File: src/rtl/fetch_pkg.sv
// Shared fetch-stage definitions: widths, the FSM state encoding, the default NOP
// and the PC range check. The decode and hazard units import this package too.
package fetch_pkg;

  localparam int XLEN = 64;
  localparam int ILEN = 32;

  localparam logic [ILEN-1:0] NOP_INSTR_DEF = 32'h0000_0013;

  typedef enum logic [1:0] {
    BOOT  = 2'd0,
    RUN   = 2'd1,
    FAULT = 2'd2
  } fetch_state_e;

  // A fetch is illegal when the PC is not word aligned or lies past the last word.
  function automatic logic pc_illegal(input logic [XLEN-1:0] pc,
                                      input logic [XLEN-1:0] last_pc);
    return (pc[1:0] != 2'b00) || (pc > last_pc);
  endfunction

endpackage

File: src/rtl/fetch_if.sv
// Fetch-stage bus: the instruction-memory read port plus the IF/ID register outputs.
interface fetch_if import fetch_pkg::*; ();

  logic [XLEN-1:0] imem_adr;
  logic [ILEN-1:0] imem_instr;
  logic [XLEN-1:0] ifid_pc;
  logic [ILEN-1:0] ifid_instr;
  logic            ifid_valid;

  modport master (
    output imem_adr,
    input  imem_instr,
    output ifid_pc,
    output ifid_instr,
    output ifid_valid
  );

  modport slave (
    input  imem_adr,
    output imem_instr,
    input  ifid_pc,
    input  ifid_instr,
    input  ifid_valid
  );

endinterface

File: src/rtl/if_id_reg.sv
// IF/ID pipeline register. Invalidate beats load; with neither, contents hold.
// Invalidation replaces the instruction with a NOP but keeps the captured PC.
module if_id_reg
  import fetch_pkg::*;
#(
  parameter logic [ILEN-1:0] NOP_INSTR = NOP_INSTR_DEF
) (
  input  logic            clk,
  input  logic            rst,
  input  logic            load_i,
  input  logic            inval_i,
  input  logic [XLEN-1:0] pc_i,
  input  logic [ILEN-1:0] instr_i,
  output logic [XLEN-1:0] pc_o,
  output logic [ILEN-1:0] instr_o,
  output logic            valid_o
);

  logic [XLEN-1:0] pc_q;
  logic [ILEN-1:0] instr_q;
  logic            valid_q;

  // Pipeline register with load / hold / invalidate.
  always_ff @(posedge clk) begin
    if (rst) begin
      pc_q    <= 64'h0;
      instr_q <= NOP_INSTR;
      valid_q <= 1'b0;
    end else if (inval_i) begin
      instr_q <= NOP_INSTR;
      valid_q <= 1'b0;
    end else if (load_i) begin
      pc_q    <= pc_i;
      instr_q <= instr_i;
      valid_q <= 1'b1;
    end else begin
      pc_q    <= pc_q;
      instr_q <= instr_q;
      valid_q <= valid_q;
    end
  end

  assign pc_o    = pc_q;
  assign instr_o = instr_q;
  assign valid_o = valid_q;

endmodule

File: src/rtl/fetch_unit.sv
// Instruction-fetch stage: owns the PC and the BOOT/RUN/FAULT FSM, drives the
// instruction-memory address and feeds the IF/ID register.
module fetch_unit
  import fetch_pkg::*;
#(
  parameter logic [XLEN-1:0] RESET_PC  = 64'h0,
  parameter int              MEM_BYTES = 64,
  parameter logic [ILEN-1:0] NOP_INSTR = NOP_INSTR_DEF
) (
  input  logic            clk,
  input  logic            rst,
  input  logic            stall,
  input  logic            flush,
  input  logic            redirect_valid,
  input  logic [XLEN-1:0] redirect_pc,
  fetch_if.master         bus,
  output logic            fault,
  output logic [XLEN-1:0] fault_pc
);

  localparam logic [XLEN-1:0] LAST_PC = XLEN'(MEM_BYTES - 4);

  fetch_state_e    state_q, state_d;
  logic [XLEN-1:0] pc_q, pc_d;
  logic            fault_q, fault_d;
  logic [XLEN-1:0] fault_pc_q, fault_pc_d;
  logic [XLEN-1:0] pc_plus4_s;
  logic            pc_err_s;
  logic            load_s;
  logic            inval_s;

  assign pc_plus4_s = pc_q + 64'd4;
  assign pc_err_s   = pc_illegal(pc_q, LAST_PC);

  // Next-state and IF/ID control; RUN conditions are in priority order.
  // A redirect outranks a fault because the faulting fetch is wrong-path.
  always_comb begin
    state_d    = state_q;
    pc_d       = pc_q;
    fault_d    = fault_q;
    fault_pc_d = fault_pc_q;
    load_s     = 1'b0;
    inval_s    = 1'b0;
    case (state_q)
      BOOT: begin
        state_d = RUN;
      end
      RUN: begin
        if (redirect_valid) begin
          pc_d    = redirect_pc;
          inval_s = 1'b1;
        end else if (pc_err_s) begin
          state_d    = FAULT;
          fault_d    = 1'b1;
          fault_pc_d = pc_q;
          inval_s    = 1'b1;
        end else if (stall) begin
          inval_s = flush;
        end else if (flush) begin
          pc_d    = pc_plus4_s;
          inval_s = 1'b1;
        end else begin
          pc_d   = pc_plus4_s;
          load_s = 1'b1;
        end
      end
      FAULT: begin
        state_d = FAULT;
      end
      default: begin
        state_d = FAULT;
      end
    endcase
  end

  // FSM, PC and sticky fault state.
  always_ff @(posedge clk) begin
    if (rst) begin
      state_q    <= BOOT;
      pc_q       <= RESET_PC;
      fault_q    <= 1'b0;
      fault_pc_q <= 64'h0;
    end else begin
      state_q    <= state_d;
      pc_q       <= pc_d;
      fault_q    <= fault_d;
      fault_pc_q <= fault_pc_d;
    end
  end

  if_id_reg #(
    .NOP_INSTR (NOP_INSTR)
  ) u_if_id_reg (
    .clk     (clk),
    .rst     (rst),
    .load_i  (load_s),
    .inval_i (inval_s),
    .pc_i    (pc_q),
    .instr_i (bus.imem_instr),
    .pc_o    (bus.ifid_pc),
    .instr_o (bus.ifid_instr),
    .valid_o (bus.ifid_valid)
  );

  assign bus.imem_adr = pc_q;
  assign fault        = fault_q;
  assign fault_pc     = fault_pc_q;

endmodule

File: src/flat_wrapper.sv
// flat-port wrapper written by rule: the top's interface ports become plain ports
module fetch_unit_flat import fetch_pkg::*;
#(
  parameter logic [XLEN-1:0] RESET_PC  = 64'h0,
  parameter int              MEM_BYTES = 64,
  parameter logic [ILEN-1:0] NOP_INSTR = NOP_INSTR_DEF
)
  (clk, rst, stall, flush, redirect_valid, redirect_pc, fault, fault_pc, bus_imem_adr, bus_imem_instr, bus_ifid_pc, bus_ifid_instr, bus_ifid_valid);
  fetch_if bus_i ();
  input  logic clk;
  input  logic rst;
  input  logic stall;
  input  logic flush;
  input  logic redirect_valid;
  input  logic [XLEN-1:0] redirect_pc;
  output logic fault;
  output logic [XLEN-1:0] fault_pc;
  output wire logic [$bits(bus_i.imem_adr)-1:0] bus_imem_adr;
  input wire logic [$bits(bus_i.imem_instr)-1:0] bus_imem_instr;
  output wire logic [$bits(bus_i.ifid_pc)-1:0] bus_ifid_pc;
  output wire logic [$bits(bus_i.ifid_instr)-1:0] bus_ifid_instr;
  output wire logic [$bits(bus_i.ifid_valid)-1:0] bus_ifid_valid;
  assign bus_imem_adr = bus_i.imem_adr;
  assign bus_i.imem_instr = bus_imem_instr;
  assign bus_ifid_pc = bus_i.ifid_pc;
  assign bus_ifid_instr = bus_i.ifid_instr;
  assign bus_ifid_valid = bus_i.ifid_valid;
  fetch_unit #(.RESET_PC(RESET_PC), .MEM_BYTES(MEM_BYTES), .NOP_INSTR(NOP_INSTR)) u_core (.clk(clk), .rst(rst), .stall(stall), .flush(flush), .redirect_valid(redirect_valid), .redirect_pc(redirect_pc), .bus(bus_i), .fault(fault), .fault_pc(fault_pc));
endmodule
File: config.mk
export PLATFORM = ihp-sg13g2
export DESIGN_NAME = fetch_unit_flat
export DESIGN_NICKNAME = d
export VERILOG_FILES = /design/src/rtl/fetch_pkg.sv /design/src/rtl/fetch_if.sv /design/src/rtl/if_id_reg.sv /design/src/rtl/fetch_unit.sv /design/src/flat_wrapper.sv
export SDC_FILE = /design/constraint.sdc
export NUM_CORES = 1
export LEC_CHECK = 0
export ABC_AREA = 1
export BUFFER_PORTS_ARGS = -buffer_cell sg13g2_buf_2
export CAP_MARGIN = 20
export CELL_PAD_IN_SITES_DETAIL_PLACEMENT = 0
export CELL_PAD_IN_SITES_GLOBAL_PLACEMENT = 1
export CORE_ASPECT_RATIO = 1.1
export CORE_MARGIN = 25
export CORE_UTILIZATION = 46
export DETAILED_ROUTE_END_ITERATION = 10
export PLACE_DENSITY_LB_ADDON = 0.2
export SYNTH_ARGS = -nofsm -noshare
export SYNTH_HDL_FRONTEND = slang
export SYNTH_HIERARCHICAL = 1
export SYNTH_SLANG_ARGS = --single-unit
File: constraint.sdc
create_clock -name clk -period 4 [get_ports clk]
set_input_delay 0.8 -clock clk [delete_from_list [all_inputs] [get_ports clk]]
set_output_delay 0.8 -clock clk [all_outputs]
set_load 0.05 [all_outputs]
# Yosys cells after proc, flatten, opt, wreduce, memory -nomap -nowiden
# Cells that the tools add are included.
dict set report classes {
  addsub 1
  n_lt_le_gt_ge 1
  eq_ne 5
  muxes 16
  bitwise 2
  reduce_logical 8
}
# cell count
set op_table {}
lappend op_table {{64-bit two-way mux} 3}
lappend op_table {{64-bit by 3-bit adder with 64-bit output (second input constant)} 1}
lappend op_table {{64-bit by 6-bit > comparator with 1-bit output (second input constant)} 1}
lappend op_table {{1-bit two-way mux} 10}
lappend op_table {{3-bit AND reduction} 2}
lappend op_table {{2-bit two-way mux} 2}
lappend op_table {{2-bit by 1-bit != test with 1-bit output (second input constant)} 2}
lappend op_table {{2-bit != test (second input constant)} 2}
lappend op_table {{2-bit case mux with 2 select lines} 1}
lappend op_table {{2-bit AND reduction} 2}
lappend op_table {{2-bit by 1-bit == test with 1-bit output (second input constant)} 1}
lappend op_table {{2-bit logical NOT} 1}
lappend op_table {{1-bit inverter} 2}
lappend op_table {{2-bit nonzero test} 1}
lappend op_table {{2-bit OR reduction} 1}
lappend op_table {{1-bit logical OR} 1}
dict set report word_totals {
  ff_bits 228
  input_bits 101
  out_inout_bits 226
  wordCells 40
}

# Logic depth before layout (Yosys ltp)
# Gate-level depths: netlist of run 1.
dict set report depth {
  ltp_word 7
  mapped_depth 19
  ltp_nobuf 19
}

# By module
# The synthesis of run 1 kept the hierarchy.
# module n_inst cells_each area_each_um2 seq_area_each_um2
set by_module_without_submodules {}
lappend by_module_without_submodules {fetch_unit 1 896 13212.4 6417.5}
lappend by_module_without_submodules {if_id_reg 1 553 9155.5 4751.9}

# Worst setup path before layout of run 1
# OpenSTA, ideal clock, no wires.
dict set report synth_path {
  kind {reg2reg}
  startpoint {register u_core.pc_q[4] (netlist: u_core/bus.imem_adr[4])}
  endpoint {register u_core.pc_q[59] (netlist: u_core/bus.imem_adr[59])}
  setup_ps 123
  t_arrival_ps 2226
  required_ps 3877
  path_slack_ps 1651
  stages_incl_launch_ff 18
  path_buffers 0
  period_less_slack_ps 2349
  path_cell_list {dfrbpq_1 inv_1 nor3_2 nand4_1 nor3_2 nand4_1 nor3_2 nand4_1 nor3_2 nand3_1 nor3_2 nand3_1 nor3_2 nand2_1 nand2_1 nand3_1 nand2_1 a21oi_1}
}
dict set report synth_via {
  elab_chain_len 4
  elab_cells_between_ends 8
  classes_between {1 x add/sub; 1 x order compare; 1 x eq/ne; 3 x mux; 2 x reduce/logical}
}
# element line_no
set synth_lines {}
lappend synth_lines {{start, declared} fetch_unit.sv:24} ;# logic [XLEN-1:0] pc_q, pc_d;
lappend synth_lines {{start signal, assigned} fetch_unit.sv:85} ;# pc_q <= pc_d;
lappend synth_lines {{64-bit by 3-bit adder with 64-bit output / 64-bit by 6-bit > comparator with 1-bit output (equally long branches)} {fetch_unit.sv:32, fetch_pkg.sv:19}}
lappend synth_lines {{64-bit two-way mux / 1-bit logical OR (equally long branches)} {fetch_unit.sv:57, fetch_pkg.sv:19}}
lappend synth_lines {{64-bit two-way mux / 2-bit != test (equally long branches)} n/a}
lappend synth_lines {{64-bit two-way mux / 3-bit AND reduction (equally long branches)} n/a}
# Parallel ways exist; a longest one is shown, timed or not. The select of a mux whose other input is x is not followed.
# A chain may end at the register's enable or synchronous reset.

# Worst setup path in the final report of run 1
dict set report layout_path {
  startpoint {register u_core.pc_q[2] (netlist: u_core/bus.imem_adr[2])}
  endpoint {register u_core.pc_q[59] (netlist: u_core/bus.imem_adr[59])}
}
# The elaborated chain is that of the path after synthesis.

==> results of run 1 <==
## placed cells by master, fill, tap and decap left out, types with 7 or more instances in the layout
cell type	instances
nor2_1	15
dfrbpq_1	228
xor2_1	12
o21ai_1	132
nor3_2	7
nand4_1	15
nor3_1	19
buf_16	32
xnor2_1	24
nor2b_2	11
nand2_1	289
a21o_1	34
inv_1	192
a21oi_1	163
buf_8	9
nor4_1	21
nor2b_1	57
buf_1	131
nand3_1	25
tiehi	228
nand2b_2	60
nand2b_1	14
buf_2	327
## flip-flops by register name (all words and copies together), names as in the netlist
name	cells
u_core/u_if_id_reg/instr_o	32
u_core/fault	1
u_core/fault_pc	64
u_core/u_if_id_reg/valid_o	1
u_core/u_if_id_reg/pc_o	64
u_core/bus.imem_adr	64
u_core/state_q	2
## metal layers
| metal | vias up | wire, µm |
|---|---|---|
| Metal3 | 175 | 26500 |
| Metal4 | 2 | 1220 |
| Metal2 | 4913 | 29400 |
| Metal5 | - | 33 |
| Metal1 | 5800 | - |
## cells by family (layout without fill, tap and decap cells)
family,count (synthesis),in the layout,synth area share [%]
compound gates,333,333,14.1
other cells,2,228,0.0649
flops,228,228,49.9
buf+inv,305,695,11.6
simple gates,545,545,22.0
xor+xnor,36,36,2.34
## critical path: stages, from the launching register on
cell and delay (ps):
dfrbpq_1 240, nand2_2 100, nor3_2 120, nand4_1 170, nor3_2 100, nand4_1 180, nor3_2 140, nand4_1 240
nor3_2 190, nand3_1 270, nor3_2 240, nand3_1 230, nor3_2 160, nand2_1 80, nand2_1 40, nand3_1 80
nand2_1 50, a21oi_1 50
## synthesized netlist by cell type, types with 2 or more instances
| cell type | n |
|---|---|
| a21o_1 | 34 |
| or4_1 | 2 |
| nand2_1 | 289 |
| xor2_1 | 12 |
| buf_4 | 6 |
| tiehi | 2 |
| nor2_2 | 3 |
| a22oi_1 | 2 |
| dfrbpq_1 | 228 |
| nor4_1 | 21 |
| nor3_1 | 19 |
| a21oi_1 | 163 |
| buf_8 | 12 |
| inv_1 | 192 |
| buf_2 | 7 |
| nor2b_2 | 11 |
| nand2_2 | 3 |
| nand2b_1 | 14 |
| xnor2_1 | 24 |
| inv_2 | 2 |
| buf_1 | 73 |
| nor3_2 | 7 |
| nor2b_1 | 57 |
| nand4_1 | 15 |
| o21ai_1 | 132 |
| nand3_1 | 25 |
| nand2b_2 | 60 |
| nor2_1 | 15 |
| buf_16 | 12 |
| a221oi_1 | 2 |
## through the flow
stage | cells | total power [µW]
floorplan | 1675 | 3650
global placement | 2023 | 3840
detailed placement | 2023 | 3840
CTS | 2065 | 5880
global route | 2065 | 6020
finish | 2065 | 5870
## worst paths after layout
kind,startpoint,endpoint,cells after the start
max,u_core/bus.imem_adr[2]$_SDFFE_PP0P_,u_core/bus.imem_adr[59]$_SDFFE_PP0P_,17
min,u_core/fault_pc[25]$_SDFFE_PP0P_,u_core/fault_pc[25]$_SDFFE_PP0P_,2
max reg2reg,u_core/bus.imem_adr[2]$_SDFFE_PP0P_,u_core/bus.imem_adr[59]$_SDFFE_PP0P_,17
min reg2reg,u_core/fault_pc[25]$_SDFFE_PP0P_,u_core/fault_pc[25]$_SDFFE_PP0P_,2
## where the power goes
part | switching [µW] | internal [µW]
Combinational | 375 | 173
Sequential | 64.1 | 3210
Clock | 722 | 1330
Total | 1160 | 4710
## final cells by class
cell class                 count  share of cell area (%)
sequential                   228                    39.8
clock inverter                 1                  0.0388
multi-input combinational    914                    30.6
tie                          228                    5.89
timing repair buffer         458                    13.9
clock buffer                  41                    5.92
inverter                     195                    3.84
==> summary.md, run 1 <==
| Metric | Value |
|---|---|
| Status | completed |
| Fin worst setup slack | 1180 ps |
| Post-Route WL | 57200 µm |
| Clock root cell | buf_8 |
| Antenna violations before repair | 0 |
| DIE WIDTH | 260 µm |
| H-tree depth | 3 |
| Max-Cap Viols | 0 |
| Die height | 281 µm |
| Antenna viol nets, final | 0 |
| Crit. End Element | flop |
| Total GRT Usage | 9.98% |
| Filler cell count | 2671 |
| Share of cells above drive strength 1 | 22.1% |
| CTS tree | done |
| Crit path kind | flop to flop |
| DP Worst Slack | 1120 ps |
| Initial DRC Count | 582 |
| R2R Setup Slk | 1180 ps |
| Setup TNS | 0 ps |
| Area occupied by multi-input gates | 0.00860 mm² |
| Clk buf depth | 3 |
| Final worst path period share | 70.6% |
| DR DRC count | 0 |
| Yosys top cell area share | 49.9% |
| Max-fanout violation count | 0 |
| Max transition margin | 81.3% |
| Final setup fails | 0 |
| Hold Crit Class | flop to flop |
| Peak VDD IR | 4.44 mV |
| DR vias/cell | 5.27 |
| Metal3 Use GR | 16.7% |
| Ranking of synthesized cells by area | dfrbpq_1 50%, nand2_1 9.4%, a21oi_1 6.6% |
| Synthesis-to-finish area growth | 25.6% |
| Die area | 0.0732 mm² |
| Metal2 Track Usage GR | 23.9% |
| Post-CTS Hold Fix Bufs | 0 |
| Seq cells post-synth | 228 |
| First-pass GRT wire length | 84000 µm |
| Clk slew on worst S/H paths | 30 ps |
| Placed standard-cell area | 0.0264 mm² |
| Pins over their slew limit | 0 |
| Register area share after synthesis | 49.9% |
| Pre-antenna DRT Iters | 5 |
| Number of global-route vias before repair | 11200 |
| Ys Warns | 5 |
| Min Hold Slack | 282 ps |
| RSZ-0062 raised after global routing | no |
| Mapped Cells | 1449 |
| DP Wirelength | 46200 µm |
| Row count | 60 |
| Synth Cell Area | 0.0224 mm² |
| TritonCTS Buffers | 38 |
| FF/Latch Area | 0.0112 mm² |
| CP arrival | 2990 ps |
| Netlist cell types | 35 |
| Dominant cell type by area after synthesis | dfrbpq_1 |
| Ant diodes | 0 |
| Tap Count | 0 |
| Core area | 0.0476 mm² |
| Max Clock Freq | 0.354 GHz |
| CTS sink cnt | 228 |
| RePlAce Congestion | 0.568 |
| Worst Skew | 8.39 ps |
| Total grt overflow | 0 |
| Largest net degree at the start of global routing | 9 |
| GRT busiest layer | Metal2 |
| Synthesized area per cell | 15.4 µm² |
| Vias | 10900 |
| Most used DFF post-synth | dfrbpq_1 |
| Fin nets | 2164 |
| Routed len/inst | 27.7 µm |
| Cell Pwr Density | 209 mW/mm² |
| Post-route cell area | 0.0281 mm² |
| Metal4 Usage GRT | 0.0930% |
| Initial core utilization | 47.0% |
| Worst-margin pin slew | 469 ps |
| Setup bufs post-CTS | 0 |
| # resized after CTS | 0 |
| Top fanout value on the critical path | 5 |
| IO Pins | 327 |
| Static Leak | 1.35 µW |
| Skew-Pair Late Insertion Delay | 300 ps |
| IO Port Bufs | 326 |
| Final hold viol count | 0 |
| Minimum clock period | 2820 ps |
| Worst Path Required | 4170 ps |
| Startpoint Class | flop |
| Post-layout util | 59.1% |
Note: power is estimated with default switching activity, not from simulation.
==> run 2, diff against run 1 <==
--- a/config.mk
+++ b/config.mk
@@ -5,14 +5,14 @@
 export SDC_FILE = /design/constraint.sdc
 export NUM_CORES = 1
 export LEC_CHECK = 0
-export ABC_AREA = 1
+export ABC_AREA = 0
 export BUFFER_PORTS_ARGS = -buffer_cell sg13g2_buf_2
 export CAP_MARGIN = 20
 export CELL_PAD_IN_SITES_DETAIL_PLACEMENT = 0
 export CELL_PAD_IN_SITES_GLOBAL_PLACEMENT = 1
 export CORE_ASPECT_RATIO = 1.1
 export CORE_MARGIN = 25
-export CORE_UTILIZATION = 46
+export CORE_UTILIZATION = 43
 export DETAILED_ROUTE_END_ITERATION = 10
 export PLACE_DENSITY_LB_ADDON = 0.2
 export SYNTH_ARGS = -nofsm -noshare
==> constraint.sdc (replaced) <==
create_clock -name clk -period 2.7 [get_ports clk]
set_input_delay 0.54 -clock clk [delete_from_list [all_inputs] [get_ports clk]]
set_output_delay 0.54 -clock clk [all_outputs]
set_load 0.05 [all_outputs]
==> summary.md, run 2 <==
| Metric | Value |
|---|---|
| Die height | 279 µm (was 281 µm) |
| Dominant cell type by area after synthesis | dfrbpq_1 (unchanged) |
| CP arrival | 2390 ps (was 2990 ps) |
| Top fanout value on the critical path | 8 (was 5) |
| Seq cells post-synth | 228 (unchanged) |
| Worst path bufs/invs | 2 (was 0) |
| DR DRC count | 0 (unchanged) |
| Critical path's most frequent cell | buf_2 (was nor3_2) |
| Peak VDD IR | 6.94 mV (was 4.44 mV) |
| Netlist cell types | 33 (was 35) |
| Post-Route WL | 51300 µm (was 57200 µm) |
| First-pass GRT wire length | 73000 µm (was 84000 µm) |
| Clk buf depth | 3 (unchanged) |
| Final hold viol count | 0 (unchanged) |
| Synth Cell Area | 0.0205 mm² (was 0.0224 mm²) |
| Final setup fails | 0 (unchanged) |
| Mapped Cells | 1050 (was 1449) |
| Cell Pwr Density | 312 mW/mm² (was 209 mW/mm²) |
| DP Wirelength | 41500 µm (was 46200 µm) |
| Pins over their slew limit | 0 (unchanged) |
| FF/Latch Area | 0.0112 mm² (unchanged) |
| Slowest-stage cell, CP | nor2b_2 (was nand3_1) |
| Initial core utilization | 43.6% (was 47.0%) |
| DIE WIDTH | 258 µm (was 260 µm) |
| Initial DRC Count | 397 (was 582) |
| Status | completed (unchanged) |
| CP delay by family, top | simple AND/OR/NAND/NOR gates (unchanged) |
| Internal | 6830 µW (was 4710 µW) |
| Area occupied by multi-input gates | 0.00799 mm² (was 0.00860 mm²) |
| Worst Path Required | 2870 ps (was 4170 ps) |
| Switching pwr | 1440 µW (was 1160 µW) |
| Antenna violations before repair | 0 (unchanged) |
| Cell chain of the critical path | nor4_1 -> nand4_1 -> nor4_2 -> and3_1 -> nor2b_2 -> buf_2 -> buf_2 -> mux2_1 (was nand2_2 -> nor3_2 -> nand4_1 -> nor3_2 -> nand4_1 -> nor3_2 -> nand4_1 -> nor3_2 -> nand3_1 -> nor3_2 -> nand3_1 -> nor3_2 -> nand2_1 -> nand2_1 -> nand3_1 -> nand2_1 -> a21oi_1) |
| Commonest non-fill, non-tap cell in the layout | buf_2 (unchanged) |
| Clk slew on worst S/H paths | 30 ps (about the same) |
| IO Port Bufs | 326 (unchanged) |
| Register area share after synthesis | 54.5% (was 49.9%) |
| RePlAce Congestion | 0.597 (was 0.568) |
| Row count | 60 (unchanged) |
| Max-Cap Viols | 0 (unchanged) |
| Share of cells above drive strength 1 | 26.3% (was 22.1%) |
| Synthesized area per cell | 19.5 µm² (was 15.4 µm²) |
| Vias | 8890 (was 10900) |
| Crit-path max cell delay | 340 ps (was 270 ps) |
| IO Pins | 327 (unchanged) |
| Final Non-Filler Cells | 1689 (was 2065) |
| DP Worst Slack | 420 ps (was 1120 ps) |
| Setup bufs post-CTS | 0 (unchanged) |
| Hold endpoint | u_core/u_if_id_reg/instr_o[21]$_SDFFE_PP0P_ (was u_core/fault_pc[25]$_SDFFE_PP0P_) |
| WHS Path Cells | 2 (unchanged) |
| Most common cell in the netlist | dfrbpq_1 (was nand2_1) |
| H-tree depth | 3 (unchanged) |
| R2R Setup Slk | 480 ps (was 1180 ps) |
| Minimum clock period | 2220 ps (was 2820 ps) |
| Hold Startpoint | u_core/u_if_id_reg/instr_o[21]$_SDFFE_PP0P_ (was u_core/fault_pc[25]$_SDFFE_PP0P_) |
| Setup TNS | 0 ps (unchanged) |
| Skew-Pair Late Insertion Delay | 290 ps (was 300 ps) |
| Min Hold Slack | 301 ps (was 282 ps) |
| Max Clock Freq | 0.450 GHz (was 0.354 GHz) |
| Ys Warns | 5 (unchanged) |
| Hold Crit Class | flop to flop (unchanged) |
| Fin worst setup slack | 480 ps (was 1180 ps) |
| Max transition margin | 82.8% (was 81.3%) |
| Ranking of synthesized cells by area | dfrbpq_1 54%, mux2_1 11%, nor2b_1 6.4% (was dfrbpq_1 50%, nand2_1 9.4%, a21oi_1 6.6%) |
| Die area | 0.0720 mm² (was 0.0732 mm²) |
| Largest net degree at the start of global routing | 9 (unchanged) |
| Reg2reg end | u_core/u_if_id_reg/pc_o[28]$_SDFFE_PP0P_ (was u_core/bus.imem_adr[59]$_SDFFE_PP0P_) |
| Startpoint Class | flop (unchanged) |
| # resized after CTS | 0 (unchanged) |
| Power share of the clock group | 36.3% (was 34.9%) |
| Worst-margin pin slew | 431 ps (was 469 ps) |
| Final worst path period share | 82.2% (was 70.6%) |
| CTS sink cnt | 228 (unchanged) |
| Filler cell count | 2582 (was 2671) |
| Synthesis-to-finish area growth | 29.2% (was 25.6%) |
| Commonest cells post-synth | 228 x dfrbpq_1, 145 x nor2b_1, 126 x mux2_1 (was 289 x nand2_1, 228 x dfrbpq_1, 192 x inv_1) |
| Power, Total | 8270 µW (was 5870 µW) |
| FF-to-FF path depth | 8 (was 17) |
| Crit. End Element | flop (unchanged) |
| Static Leak | 1.43 µW (was 1.35 µW) |
| TritonCTS Buffers | 38 (unchanged) |
| Tap Count | 0 (unchanged) |
| Core area | 0.0470 mm² (was 0.0476 mm²) |
| Number of global-route vias before repair | 9321 (was 11200) |
| R2R Path Start | u_core/bus.imem_adr[23]$_SDFFE_PP0P_ (was u_core/bus.imem_adr[2]$_SDFFE_PP0P_) |
| RSZ-0062 raised after global routing | no (unchanged) |
| Yosys top cell area share | 54.5% (was 49.9%) |
| Most frequent cells in the layout | 338 x buf_2, 228 x dfrbpq_1, 228 x tiehi (was 327 x buf_2, 289 x nand2_1, 228 x dfrbpq_1, 228 x tiehi, 192 x inv_1) |
| Worst Skew | 6.72 ps (was 8.39 ps) |
| CTS tree | done (unchanged) |
| Sw Share | 17.5% (was 19.8%) |
| Comb power frac | 6.9% (was 9.3%) |
| Clock root cell | buf_8 (unchanged) |
| Total grt overflow | 0 (unchanged) |
| Part of the power in registers | 56.8% (was 55.7%) |
| Max-fanout violation count | 0 (unchanged) |
| Crit path kind | flop to flop (unchanged) |
| Total GRT Usage | 9.14% (was 9.98%) |
| Routed len/inst | 30.4 µm (was 27.7 µm) |
| # placed instances | 1647 (was 2023) |
| Antenna viol nets, final | 0 (unchanged) |
| Most used DFF post-synth | dfrbpq_1 (unchanged) |
| Fin nets | 1788 (was 2164) |
| Post-CTS Hold Fix Bufs | 0 (unchanged) |
| Pre-antenna DRT Iters | 4 (was 5) |
| Ant diodes | 0 (unchanged) |
| DR vias/cell | 5.26 (was 5.27) |
==> run 2: cell count changes after synthesis, moves of 12 or more <==
cell	before	now
a21o_1	34	2
a21oi_1	163	89
buf_1	73	48
inv_1	192	12
mux2_1	0	126
nand2_1	289	103
nand2b_1	14	35
nand2b_2	60	0
nor2b_1	57	145
nor2b_2	11	50
o21ai_1	132	24
xnor2_1	24	0
xor2_1	12	0
==> run 2: worst reg2reg max path, stage delays in order (launching register included) <==
cell	delay (ps)
dfrbpq_1	270
nor4_1	220
nand4_1	260
nor4_2	210
and3_1	230
nor2b_2	340
buf_2	230
buf_2	160
mux2_1	180
==> run 2: cell type report <==
type	instances	share of cell area, %
clock buffers	41	6.28
clock inverters	1	0.0411
inverters	12	0.247
multi-input cells	725	30.2
flip-flops and latches	228	42.2
tie cells	228	6.25
repair buffers	454	14.9
==> run 2: logic make-up (layout without fill, tap and decap cells) <==
| logic type | after synthesis | in the layout | share of synthesized area (%) |
|---|---|---|---|
| AOI/OAI and AO/OA | 132 | 132 | 6.15 |
| buffers and inverters | 95 | 508 | 6.46 |
| DFF | 228 | 228 | 54.5 |
| muxes | 131 | 131 | 11.6 |
| other | 2 | 228 | 0.0708 |
| and+or+nand+nor | 462 | 462 | 21.2 |
==> run 2: worst max-delay path by stage <==
| stage | from | to | slack (ps) | cells after the start |
|---|---|---|---|---|
| 4_1_cts | u_core/bus.imem_adr[25]$_SDFFE_PP0P_ | u_core/u_if_id_reg/pc_o[28]$_SDFFE_PP0P_ | 400 | 8 |
| 2_1_floorplan | u_core/bus.imem_adr[21]$_SDFFE_PP0P_ | u_core/u_if_id_reg/pc_o[0]$_SDFFE_PP0P_ | 870 | 10 |
| 3_5_place_dp | u_core/bus.imem_adr[17]$_SDFFE_PP0P_ | u_core/u_if_id_reg/pc_o[35]$_SDFFE_PP0P_ | 420 | 8 |
| 6_report | u_core/bus.imem_adr[23]$_SDFFE_PP0P_ | u_core/u_if_id_reg/pc_o[28]$_SDFFE_PP0P_ | 480 | 8 |
| 3_3_place_gp | u_core/bus.imem_adr[25]$_SDFFE_PP0P_ | u_core/u_if_id_reg/pc_o[27]$_SDFFE_PP0P_ | 420 | 8 |
| 5_1_grt | u_core/bus.imem_adr[23]$_SDFFE_PP0P_ | u_core/u_if_id_reg/pc_o[28]$_SDFFE_PP0P_ | 250 | 8 |
==> run 2: per-stage QoR <==
| stage | util [%] | cell area (µm²) |
|---|---|---|
| detailed placement | 52.8 | 24800 |
| global route | 56.3 | 26500 |
| finish | 56.3 | 26500 |
| CTS | 56.3 | 26500 |
| floorplan | - | 22100 |
| global placement | 52.8 | 24800 |
==> run 2: metal layers <==
layer	routed length [µm]	vias up	global-route usage (%)
Metal5	0	-	0
Metal4	714	0	0.133
Metal3	24100	102	15.2
Metal2	26400	3987	21.8
Metal1	-	4801	-
==> run 2: power by group through the flow <==
stage / registers [µW] / logic [µW] / clock network [µW]
4_1_cts: 4700 / 569 / 3030
5_1_grt: 4710 / 620 / 3160
3_5_place_dp: 4740 / 567 / 0
6_report: 4700 / 568 / 3000
2_1_floorplan: 4810 / 320 / 0
3_3_place_gp: 4740 / 565 / 0
